**src/rtl/score_keeper.sv**
```systemverilog
// Score keeper: IDLE/PLAY/OVER game FSM with a BCD score, lives and a 4-digit multiplexed seven-segment driver.
// Defining SCORE_STREAK_BONUS_EN makes the 5th consecutive hit award 2 points.
module score_keeper #(
    parameter int LIVES    = 3,
    parameter int SCAN_DIV = 50000
) (
    input  logic        clk,
    input  logic        rst,
    input  logic        start,
    input  logic        hit,
    input  logic        miss,
    output logic        enable,
    output logic        game_over,
    output logic [15:0] score,
    output logic [2:0]  lives,
    output logic [6:0]  seg,
    output logic [3:0]  an
);

    localparam int            CW         = (SCAN_DIV > 2) ? $clog2(SCAN_DIV) : 1;
    localparam logic [CW-1:0] SCAN_MAX   = CW'(SCAN_DIV - 1);
    localparam logic [2:0]    LIVES_INIT = 3'(LIVES);

    typedef enum logic [1:0] {
        IDLE = 2'd0,
        PLAY = 2'd1,
        OVER = 2'd2
    } state_t;

    state_t        state;
    logic          start_q;
    logic          start_edge;
    logic [CW-1:0] scan_cnt;
    logic [1:0]    digit_idx;
    logic [3:0]    nibble;
`ifdef SCORE_STREAK_BONUS_EN
    logic [2:0]    streak;
`endif

    // Saturating BCD increment; 9999 is sticky so the score never wraps.
    function automatic logic [15:0] bcd_inc(input logic [15:0] v);
        logic [15:0] r;
        logic        carry;
        r     = v;
        carry = 1'b1;
        if (v != 16'h9999) begin
            for (int d = 0; d < 4; d++) begin
                if (carry) begin
                    if (r[d*4 +: 4] >= 4'd9) begin
                        r[d*4 +: 4] = 4'd0;
                    end else begin
                        r[d*4 +: 4] = r[d*4 +: 4] + 4'd1;
                        carry       = 1'b0;
                    end
                end
            end
        end
        return r;
    endfunction

    assign start_edge = start & ~start_q;

    // Game FSM; miss is tested first so a simultaneous hit is discarded.
    always_ff @(posedge clk or negedge rst) begin
        if (!rst) begin
            state     <= IDLE;
            enable    <= 1'b0;
            game_over <= 1'b0;
            score     <= 16'h0000;
            lives     <= LIVES_INIT;
            start_q   <= 1'b0;
`ifdef SCORE_STREAK_BONUS_EN
            streak    <= 3'd0;
`endif
        end else begin
            start_q <= start;
            case (state)
                IDLE, OVER: begin
                    if (start_edge) begin
                        state     <= PLAY;
                        enable    <= 1'b1;
                        game_over <= 1'b0;
                        score     <= 16'h0000;
                        lives     <= LIVES_INIT;
`ifdef SCORE_STREAK_BONUS_EN
                        streak    <= 3'd0;
`endif
                    end
                end
                PLAY: begin
                    if (miss) begin
`ifdef SCORE_STREAK_BONUS_EN
                        streak <= 3'd0;
`endif
                        if (lives <= 3'd1) begin
                            lives     <= 3'd0;
                            state     <= OVER;
                            enable    <= 1'b0;
                            game_over <= 1'b1;
                        end else begin
                            lives <= lives - 3'd1;
                        end
                    end else if (hit) begin
`ifdef SCORE_STREAK_BONUS_EN
                        if (streak == 3'd4) begin
                            score  <= bcd_inc(bcd_inc(score));
                            streak <= 3'd0;
                        end else begin
                            score  <= bcd_inc(score);
                            streak <= streak + 3'd1;
                        end
`else
                        score <= bcd_inc(score);
`endif
                    end
                end
                default: begin
                    state     <= IDLE;
                    enable    <= 1'b0;
                    game_over <= 1'b0;
                end
            endcase
        end
    end

    // Display scan runs in every state, independent of the game.
    always_ff @(posedge clk or negedge rst) begin
        if (!rst) begin
            scan_cnt  <= '0;
            digit_idx <= 2'd0;
        end else if (scan_cnt == SCAN_MAX) begin
            scan_cnt  <= '0;
            digit_idx <= digit_idx + 2'd1;
        end else begin
            scan_cnt <= scan_cnt + 1'b1;
        end
    end

    always_comb begin
        nibble = score[3:0];
        an     = 4'b1110;
        case (digit_idx)
            2'd0: begin nibble = score[3:0];   an = 4'b1110; end
            2'd1: begin nibble = score[7:4];   an = 4'b1101; end
            2'd2: begin nibble = score[11:8];  an = 4'b1011; end
            2'd3: begin nibble = score[15:12]; an = 4'b0111; end
            default: begin nibble = score[3:0]; an = 4'b1110; end
        endcase
    end

    // Active-low {g,f,e,d,c,b,a}; non-decimal nibbles blank the digit.
    always_comb begin
        seg = 7'h7F;
        case (nibble)
            4'd0:    seg = 7'h40;
            4'd1:    seg = 7'h79;
            4'd2:    seg = 7'h24;
            4'd3:    seg = 7'h30;
            4'd4:    seg = 7'h19;
            4'd5:    seg = 7'h12;
            4'd6:    seg = 7'h02;
            4'd7:    seg = 7'h78;
            4'd8:    seg = 7'h00;
            4'd9:    seg = 7'h10;
            default: seg = 7'h7F;
        endcase
    end

endmodule

```
**config.mk**
```make
export PLATFORM = ihp-sg13g2
export DESIGN_NAME = score_keeper
export DESIGN_NICKNAME = d
export VERILOG_FILES = /design/src/rtl/score_keeper.sv
export SDC_FILE = /design/constraint.sdc
export NUM_CORES = 1
export LEC_CHECK = 0
export BUFFER_PORTS_ARGS = -buffer_cell sg13g2_buf_4
export CORE_AREA = 18 18 91 148
export DETAILED_ROUTE_END_ITERATION = 10
export DIE_AREA = 0 0 109 166
export MAX_ROUTING_LAYER = Metal4
export PLACE_DENSITY = 0.65
export SLEW_MARGIN = 0
export SYNTH_ARGS = -nofsm -noshare
export SYNTH_HDL_FRONTEND = slang
export SYNTH_SLANG_ARGS = --single-unit
```
**constraint.sdc**
```tcl
create_clock -name clk -period 3.9 [get_ports clk]
set_input_delay 0.78 -clock clk [delete_from_list [all_inputs] [get_ports clk]]
set_output_delay 0.78 -clock clk [all_outputs]
set_load 0.05 [all_outputs]
```
==> run metrics, run 1 <==
crit end category=primary output; port bufs=36; # IOs=37; Synth Net Count=251; vias in the first global route=1828; DIE HEIGHT=166 um; register area=roughly 0.0020 mm2; Fillers=560; clock skew=~4.8 ps; Final nets=between 300 and 400; iteration-0 DRC count of the detailed router=between 100 and 150; cts bufs inserted=9; area of the multi-input gates=between 0.0015 and 0.002 mm2; RSZ-0062 raised after global routing=no; Core Rows=34; post-CTS sizing=0; postcts setup bufs=0; FF+latch count, synth=40; fraction of layout cells with a size suffix above 1=16.3%; vias per cell=roughly 6.3; final hold slack=approximately 280 ps; largest net degree at the start of global routing=9; Metal2 Wirelength=approximately 5 mm; outcome=finished clean; post-DP HPWL=5.95 mm; Final min period=roughly 2300 ps; critical path type=reg -> out; slowest CP cell=mux4_1; Placer Congestion=0.608; initial antenna violation count=0; Worst Hold Class=reg -> reg; fmax=roughly 0.44 GHz; Endpoint, Worst Hold=scan_cnt[3]; RR Endpoint=score[4]; ys flop type=dfrbpq_1; worst endpoint required time=around 3100 ps; TritonCTS clock tree=done; First-pass DRT Iterations=4; Arr. time, crit path=1480 ps; root buffer cell=buf_4; pwr/cell area=around 310 mW/mm2; CTS Hold Bufs=0; Least-Margin Pin Slew=between 400 and 500 ps; Synth cell types=33; worst skew pair latency=220 ps; number of max-fanout violations in the final report=0; drt drc=0; Metal3 WL post-DR=2.66 mm; Crit Path Max Fanout=7; Logic pwr share=between 30% and 40%; VDD IR max=roughly 1.9 mV; Num Clock Sinks=40; Metal4 wire len=68 um; die area=approximately 0.018 mm2; Syn Inst Count=around 250; worst-path cell chain=buf_1, mux4_1, nand2b_1, a21oi_1, nand2b_1, buf_4; max-cap violations=0; Switching Fraction=between 30 and 40%; Setup crit start kind=flip-flop; global-route wire length before repair=about 12 mm; Clock Path Buffers=2; via count=~1900; area grow syn2layout=16.1%; Crit path top cell by count=nand2b_1; Reg2Reg Launch Point=score[14]; core footprint=0.00932 mm2; routed wire length=roughly 7.6 mm; max-slew violations=0; Synth Warn #=1; r2r worst-path depth=7; Hold Fails Final Rpt=0; WHS Path Cells=1; internal power=939 uW; clk slew on worst S/H paths=around 40 ps; post-DR wirelength/cell=approximately 26 um; max incr delay on CP=approximately 340 ps; HP Start=scan_cnt[3]; Antenna Nets Post-Route=0; Starting Density=between 40% and 50%; gr ovfl total=0; register area share after synthesis=48.2%; GR Util All Layers=under 10%; Max transition margin=approximately 84%; final critical-path share of the clock period=about 58%; Clk pwr share=11.7%; Synth Area per Inst=~17 um2; Sequential Power Share=between 40% and 50%; Switch Pwr=about 530 uW; LEAKAGE=a little over 0.3 uW; ANT cells=0; final setup TNS=0 ps; final setup fails=0; htree depth=3; die width=109 um; Synth Cell Area=about 0.0041 mm2; Max Used Layer=Metal4; register-to-register setup slack=about 2200 ps; well tap count=0
synthesized netlist by cell type, types with 4 or more instances:
| master | number | area share [%] |
|---|---|---|
| nor3_1 | 5 | 1.1 |
| a21o_1 | 10 | 3.1 |
| nand2_1 | 27 | 4.8 |
| nand4_1 | 8 | 2.1 |
| nand2b_1 | 8 | 1.8 |
| nor4_1 | 6 | 1.6 |
| xor2_1 | 5 | 1.8 |
| a21oi_1 | 15 | 3.3 |
| xnor2_1 | 12 | 4.3 |
| mux4_1 | 4 | 3.8 |
| o21ai_1 | 22 | 4.9 |
| dfrbpq_1 | 40 | 48 |
| nor2_1 | 19 | 3.4 |
| or2_1 | 5 | 1.1 |
| nand3_1 | 11 | 2.5 |
| buf_1 | 5 | 0.89 |
| inv_1 | 16 | 2.1 |
registers in the layout (all words and copies together), names as in the netlist:
register and cells:
lives 3, scan_cnt 16, digit_idx 2, score 16
enable 1, state 1, start_q 1
logic make-up (layout without fill, tap and decap cells):
| kind of cell | Yosys count | count (layout) | share of synthesized area [%] |
|---|---|---|---|
| and+or+nand+nor | 107 | 107 | 24.3 |
| DFF | 40 | 40 | 48.2 |
| xor gates and xnor gates | 17 | 17 | 6.07 |
| buffers and inverters | 26 | 75 | 4.65 |
| muxes | 5 | 5 | 4.20 |
| AOI/OAI and AO/OA | 51 | 51 | 12.5 |
placed cells by master (no fill, tap or decap), drive strengths merged:
master and instances:
xor2 5, a21o 10, nand2 27, nor2 19, or3 3, nor3 6
nand4 8, buf 59, mux2 1, nand2b 8, xnor2 12, o21ai 22
mux4 4, and2 2, a221oi 1, inv 16, dfrbpq 40, nor2b 2
a22oi 3, or4 2, and3 2, and4 2, or2 5, nor4 7
nand3 11, a21oi 15, nand3b 3
layer usage:
metal	vias up	GRT usage (%)
Metal1	997	-
Metal2	840	18.5
Metal3	25	7.17
Metal4	0	0.0263
Metal5	-	-
through the flow:
step | utilization, % | power [uW] | cell area [um2] | cells | setup WS [ps]
finish | 50.6 | 1470 | 4720 | 295 | 1640
global route | 50.6 | 1550 | 4720 | 295 | 1460
CTS | 50.6 | 1480 | 4720 | 295 | 1620
detailed placement | 49.2 | 1310 | 4580 | 286 | 1870
global placement | 49.2 | 1300 | 4580 | 286 | 1920
floorplan | - | 1100 | 4060 | 246 | 1900
power by group through the flow:
| stage | combinational [uW] | clock, uW | sequential [uW] |
|---|---|---|---|
| after floorplan | 289 | 0 | 810 |
| after global placement | 572 | 0 | 732 |
| after detailed placement | 575 | 0 | 733 |
| after CTS | 576 | 177 | 726 |
| after global routing | 618 | 192 | 737 |
| final | 569 | 172 | 726 |
final cells by class:
class | instances | share of cell area [%]
multi-input combinational | 180 | 40.6
clock buffer | 9 | 2.77
sequential | 40 | 41.6
inverter | 16 | 1.85
timing repair buffer | 50 | 13.2
critical path, delay by kind of cell (launching register included):
| kind | cells | cell delay, ps |
|---|---|---|
| compound gates | 1 | 100 |
| buf+inv | 2 | 350 |
| flops | 1 | 240 |
| mux | 1 | 340 |
| simple gates | 2 | 230 |
worst max path at each step:
stage	startpoint	to	slack [ps]
3_3_place_gp	digit_idx[1]	seg[3]	1920
5_1_grt	digit_idx[0]	seg[3]	1460
2_1_floorplan	score[13]	seg[6]	1900
6_report	digit_idx[1]	seg[3]	1640
3_5_place_dp	digit_idx[1]	seg[3]	1870
4_1_cts	digit_idx[1]	seg[3]	1620
Power figures use the tool's default switching activity.
==> run 2, diff against run 1 <==
Settings changed: ABC_AREA set to 1, CORE_AREA 18 18 91 148 to 18 18 89 145, DIE_AREA 0 0 109 166 to 0 0 107 163, PLACE_DENSITY 0.65 to 0.68.
Clock period 3.9 ns to 2 ns, I/O delays scaled along.
==> run metrics, run 2 <==
largest net degree at the start of global routing=9 (unchanged); register area share after synthesis=50.9% (was 48.2%); Synth Cell Area=0.00385 mm2 (was 0.00406 mm2); Crit Path Max Fanout=5 (was 7); Reg2Reg Launch Point=scan_cnt[0] (was score[14]); WHS Path Cells=1 (unchanged); top-count cell post-synth=inv_1 (was dfrbpq_1); gr ovfl total=0 (unchanged); worst endpoint required time=1600 ps (was 3120 ps); Buf/Inv on CP=4 (was 2); die width=107 um (was 109 um); well tap count=0 (unchanged); initial antenna violation count=0 (unchanged); routed wire length=6.97 mm (was 7.58 mm); ys flop type=dfrbpq_1 (unchanged); core footprint=0.00880 mm2 (was 0.00932 mm2); final critical-path share of the clock period=between 90% and 100%; Least-Margin Pin Slew=248 ps (was 403 ps); DIE HEIGHT=163 um (was 166 um); htree depth=3 (unchanged); most frequent cells in the layout=46 x inv_1, 45 x buf_4, 41 x nand2_1, 39 x dfrbpq_1 (was 45 x buf_4, 40 x dfrbpq_1, 27 x nand2_1, 22 x o21ai_1, 19 x nor2_1); post-DP HPWL=5.59 mm (was 5.95 mm); fmax=approximately 0.55 GHz; Max transition margin=90.1% (was 83.9%); die area=0.0174 mm2 (was 0.0181 mm2); TritonCTS clock tree=done (unchanged); via count=1805 (was 1862); number of max-fanout violations in the final report=0 (unchanged); Synth top area share=50.9% (was 48.2%); final setup TNS=0 ps (unchanged); RR Endpoint=scan_cnt[15] (was score[4]); max-slew violations=0 (unchanged); Setup crit start kind=flip-flop (unchanged); GR Util All Layers=8.55% (was 8.43%); Worst Hold Class=in -> reg (was reg -> reg); Metal2 Wirelength=4.00 mm (was 4.86 mm); total power draw=2930 uW (was 1470 uW); commonest non-fill, non-tap cell in the layout=inv_1 (was buf_4); register-to-register setup slack=370 ps (was 2240 ps); Clock Path Buffers=2 (unchanged); design area=0.00455 mm2 (was 0.00472 mm2); HP Start=start (was scan_cnt[3]); Final min period=1820 ps; Num Clock Sinks=40 (unchanged); Synth Net Count=270 (was 251); root buffer cell=buf_4 (unchanged); Crit path top cell by count=inv_1 (was nand2b_1); Arr. time, crit path=1420 ps (was 1480 ps); iteration-0 DRC count of the detailed router=135 (was 146); Hold Fails Final Rpt=0 (unchanged); Placer Congestion=0.563 (was 0.608); postcts setup bufs=0 (unchanged); Fillers=517 (was 560); RSZ-0062 raised after global routing=no (unchanged); Commonest cells post-synth=46 x inv_1, 41 x nand2_1, 40 x dfrbpq_1, 29 x nor2_1, 27 x o21ai_1 (was 40 x dfrbpq_1, 27 x nand2_1, 22 x o21ai_1, 19 x nor2_1, 16 x inv_1); cts bufs inserted=9 (unchanged); Endpoint, Worst Hold=start_q (was scan_cnt[3]); Final nets=323 (was 302); Synth cell types=26 (was 33); Metal3 WL post-DR=2.68 mm (was 2.66 mm); Core Rows=33 (was 34); post-DR wirelength/cell=22.0 um (was 25.7 um); slowest CP cell=dfrbpq_1 (was mux4_1); Syn Inst Count=265 (was 246); Starting Density=43.7% (was 43.6%); Post-DP Area=0.00441 mm2 (was 0.00458 mm2); global-route wire length before repair=11.5 mm (was 12.1 mm); area grow syn2layout=18.3% (was 16.1%); CP delay by family, top=buffers and inverters (unchanged); VDD IR max=4.88 mV (was 1.87 mV); Metal4 wire len=284 um (was 68 um); drt drc=0 (unchanged); outcome=finished clean (unchanged); worst-path cell chain=nand2_1, inv_1, a22oi_1, and3_1, inv_1, nor2_1, nor2_1, inv_1, a21o_1, o21ai_1, buf_4 (was buf_1, mux4_1, nand2b_1, a21oi_1, nand2b_1, buf_4); FF+latch count, synth=40 (unchanged); crit end category=primary output (unchanged); Synth Warn #=1 (unchanged); LEAKAGE=0.289 uW (was 0.307 uW); Synth area leader=dfrbpq_1 (unchanged); r2r worst-path depth=9 (was 7); vias per cell=5.71 (was 6.31); First-pass DRT Iterations=4 (unchanged); vias in the first global route=1796 (was 1828); pwr/cell area=644 mW/mm2 (was 311 mW/mm2); # IOs=37 (unchanged); largest registers=scan_cnt: 16 flops, score: 16 flops, lives: 3 flops (unchanged); max incr delay on CP=220 ps (was 340 ps); ANT cells=0 (unchanged); top cells by area, synth=dfrbpq_1 51%, nand2_1 7.7%, inv_1 6.5%, o21ai_1 6.4%, nor2_1 5.5% (was dfrbpq_1 48%, o21ai_1 4.9%, nand2_1 4.8%, xnor2_1 4.3%, mux4_1 3.8%); clock skew=6.64 ps (was 4.83 ps); Synth Area per Inst=14.5 um2 (was 16.5 um2); final setup fails=0 (unchanged); critical path type=reg -> out (unchanged); fraction of layout cells with a size suffix above 1=17.4% (was 16.3%); clk slew on worst S/H paths=40 ps (about the same); max-cap violations=0 (unchanged); port bufs=36 (unchanged); worst skew pair latency=230 ps (was 220 ps); Antenna Nets Post-Route=0 (unchanged)
run 2: power breakdown:
part           internal [uW]  switching, uW
Clock                    165            170
Combinational            418            776
Sequential              1270            132
run 2: layer usage:
metal   share of wire (%)  global-route usage, %  vias up
Metal4                4.1                  0.271        0
Metal3                 39                   8.35       32
Metal5                  0                      -        -
Metal1                  -                      -      991
Metal2                 57                   17.1      782
run 2: through the flow:
stage | hold WS (ps) | instances | setup slack [ps] | utilization [%]
2_1_floorplan | 258 | 265 | 126 | -
3_3_place_gp | 267 | 307 | 364 | 50.1
3_5_place_dp | 274 | 307 | 335 | 50.1
4_1_cts | 247 | 316 | 109 | 51.6
5_1_grt | 233 | 316 | 7.72 | 51.7
6_report | 263 | 316 | 181 | 51.7
run 2: cells by family (layout without fill, tap and decap cells):
group	after synthesis	in the layout	synth area share [%]
AOI/OAI and AO/OA	44	44	10.7
DFF	40	40	50.9
buffers and inverters	47	98	6.70
and+or+nand+nor	123	123	27.5
xor gates and xnor gates	11	11	4.15
run 2: layout make-up:
type                       count  area [um2]  area share (%)
sequential                    40        1960            43.1
inverter                      46         250            5.50
multi-input combinational    178        1640            36.0
timing repair buffer          43         573            12.6
clock buffer                   9         131            2.87
run 2: worst max-delay path by stage:
stage            startpoint        end  slack (ps)  cells after the start
2_1_floorplan  digit_idx[0]     seg[3]         130                     10
3_3_place_gp          start  score[10]         360                     10
3_5_place_dp          start  score[13]         330                      9
5_1_grt        digit_idx[1]     seg[3]           8                     11
4_1_cts        digit_idx[0]     seg[3]         110                     10
6_report       digit_idx[1]     seg[3]         180                     11
run 2: repair_timing:
item,in CTS,in global routing
resized for setup,0,3
hold buffers,0,0
endpoints found under the setup margin,0,1
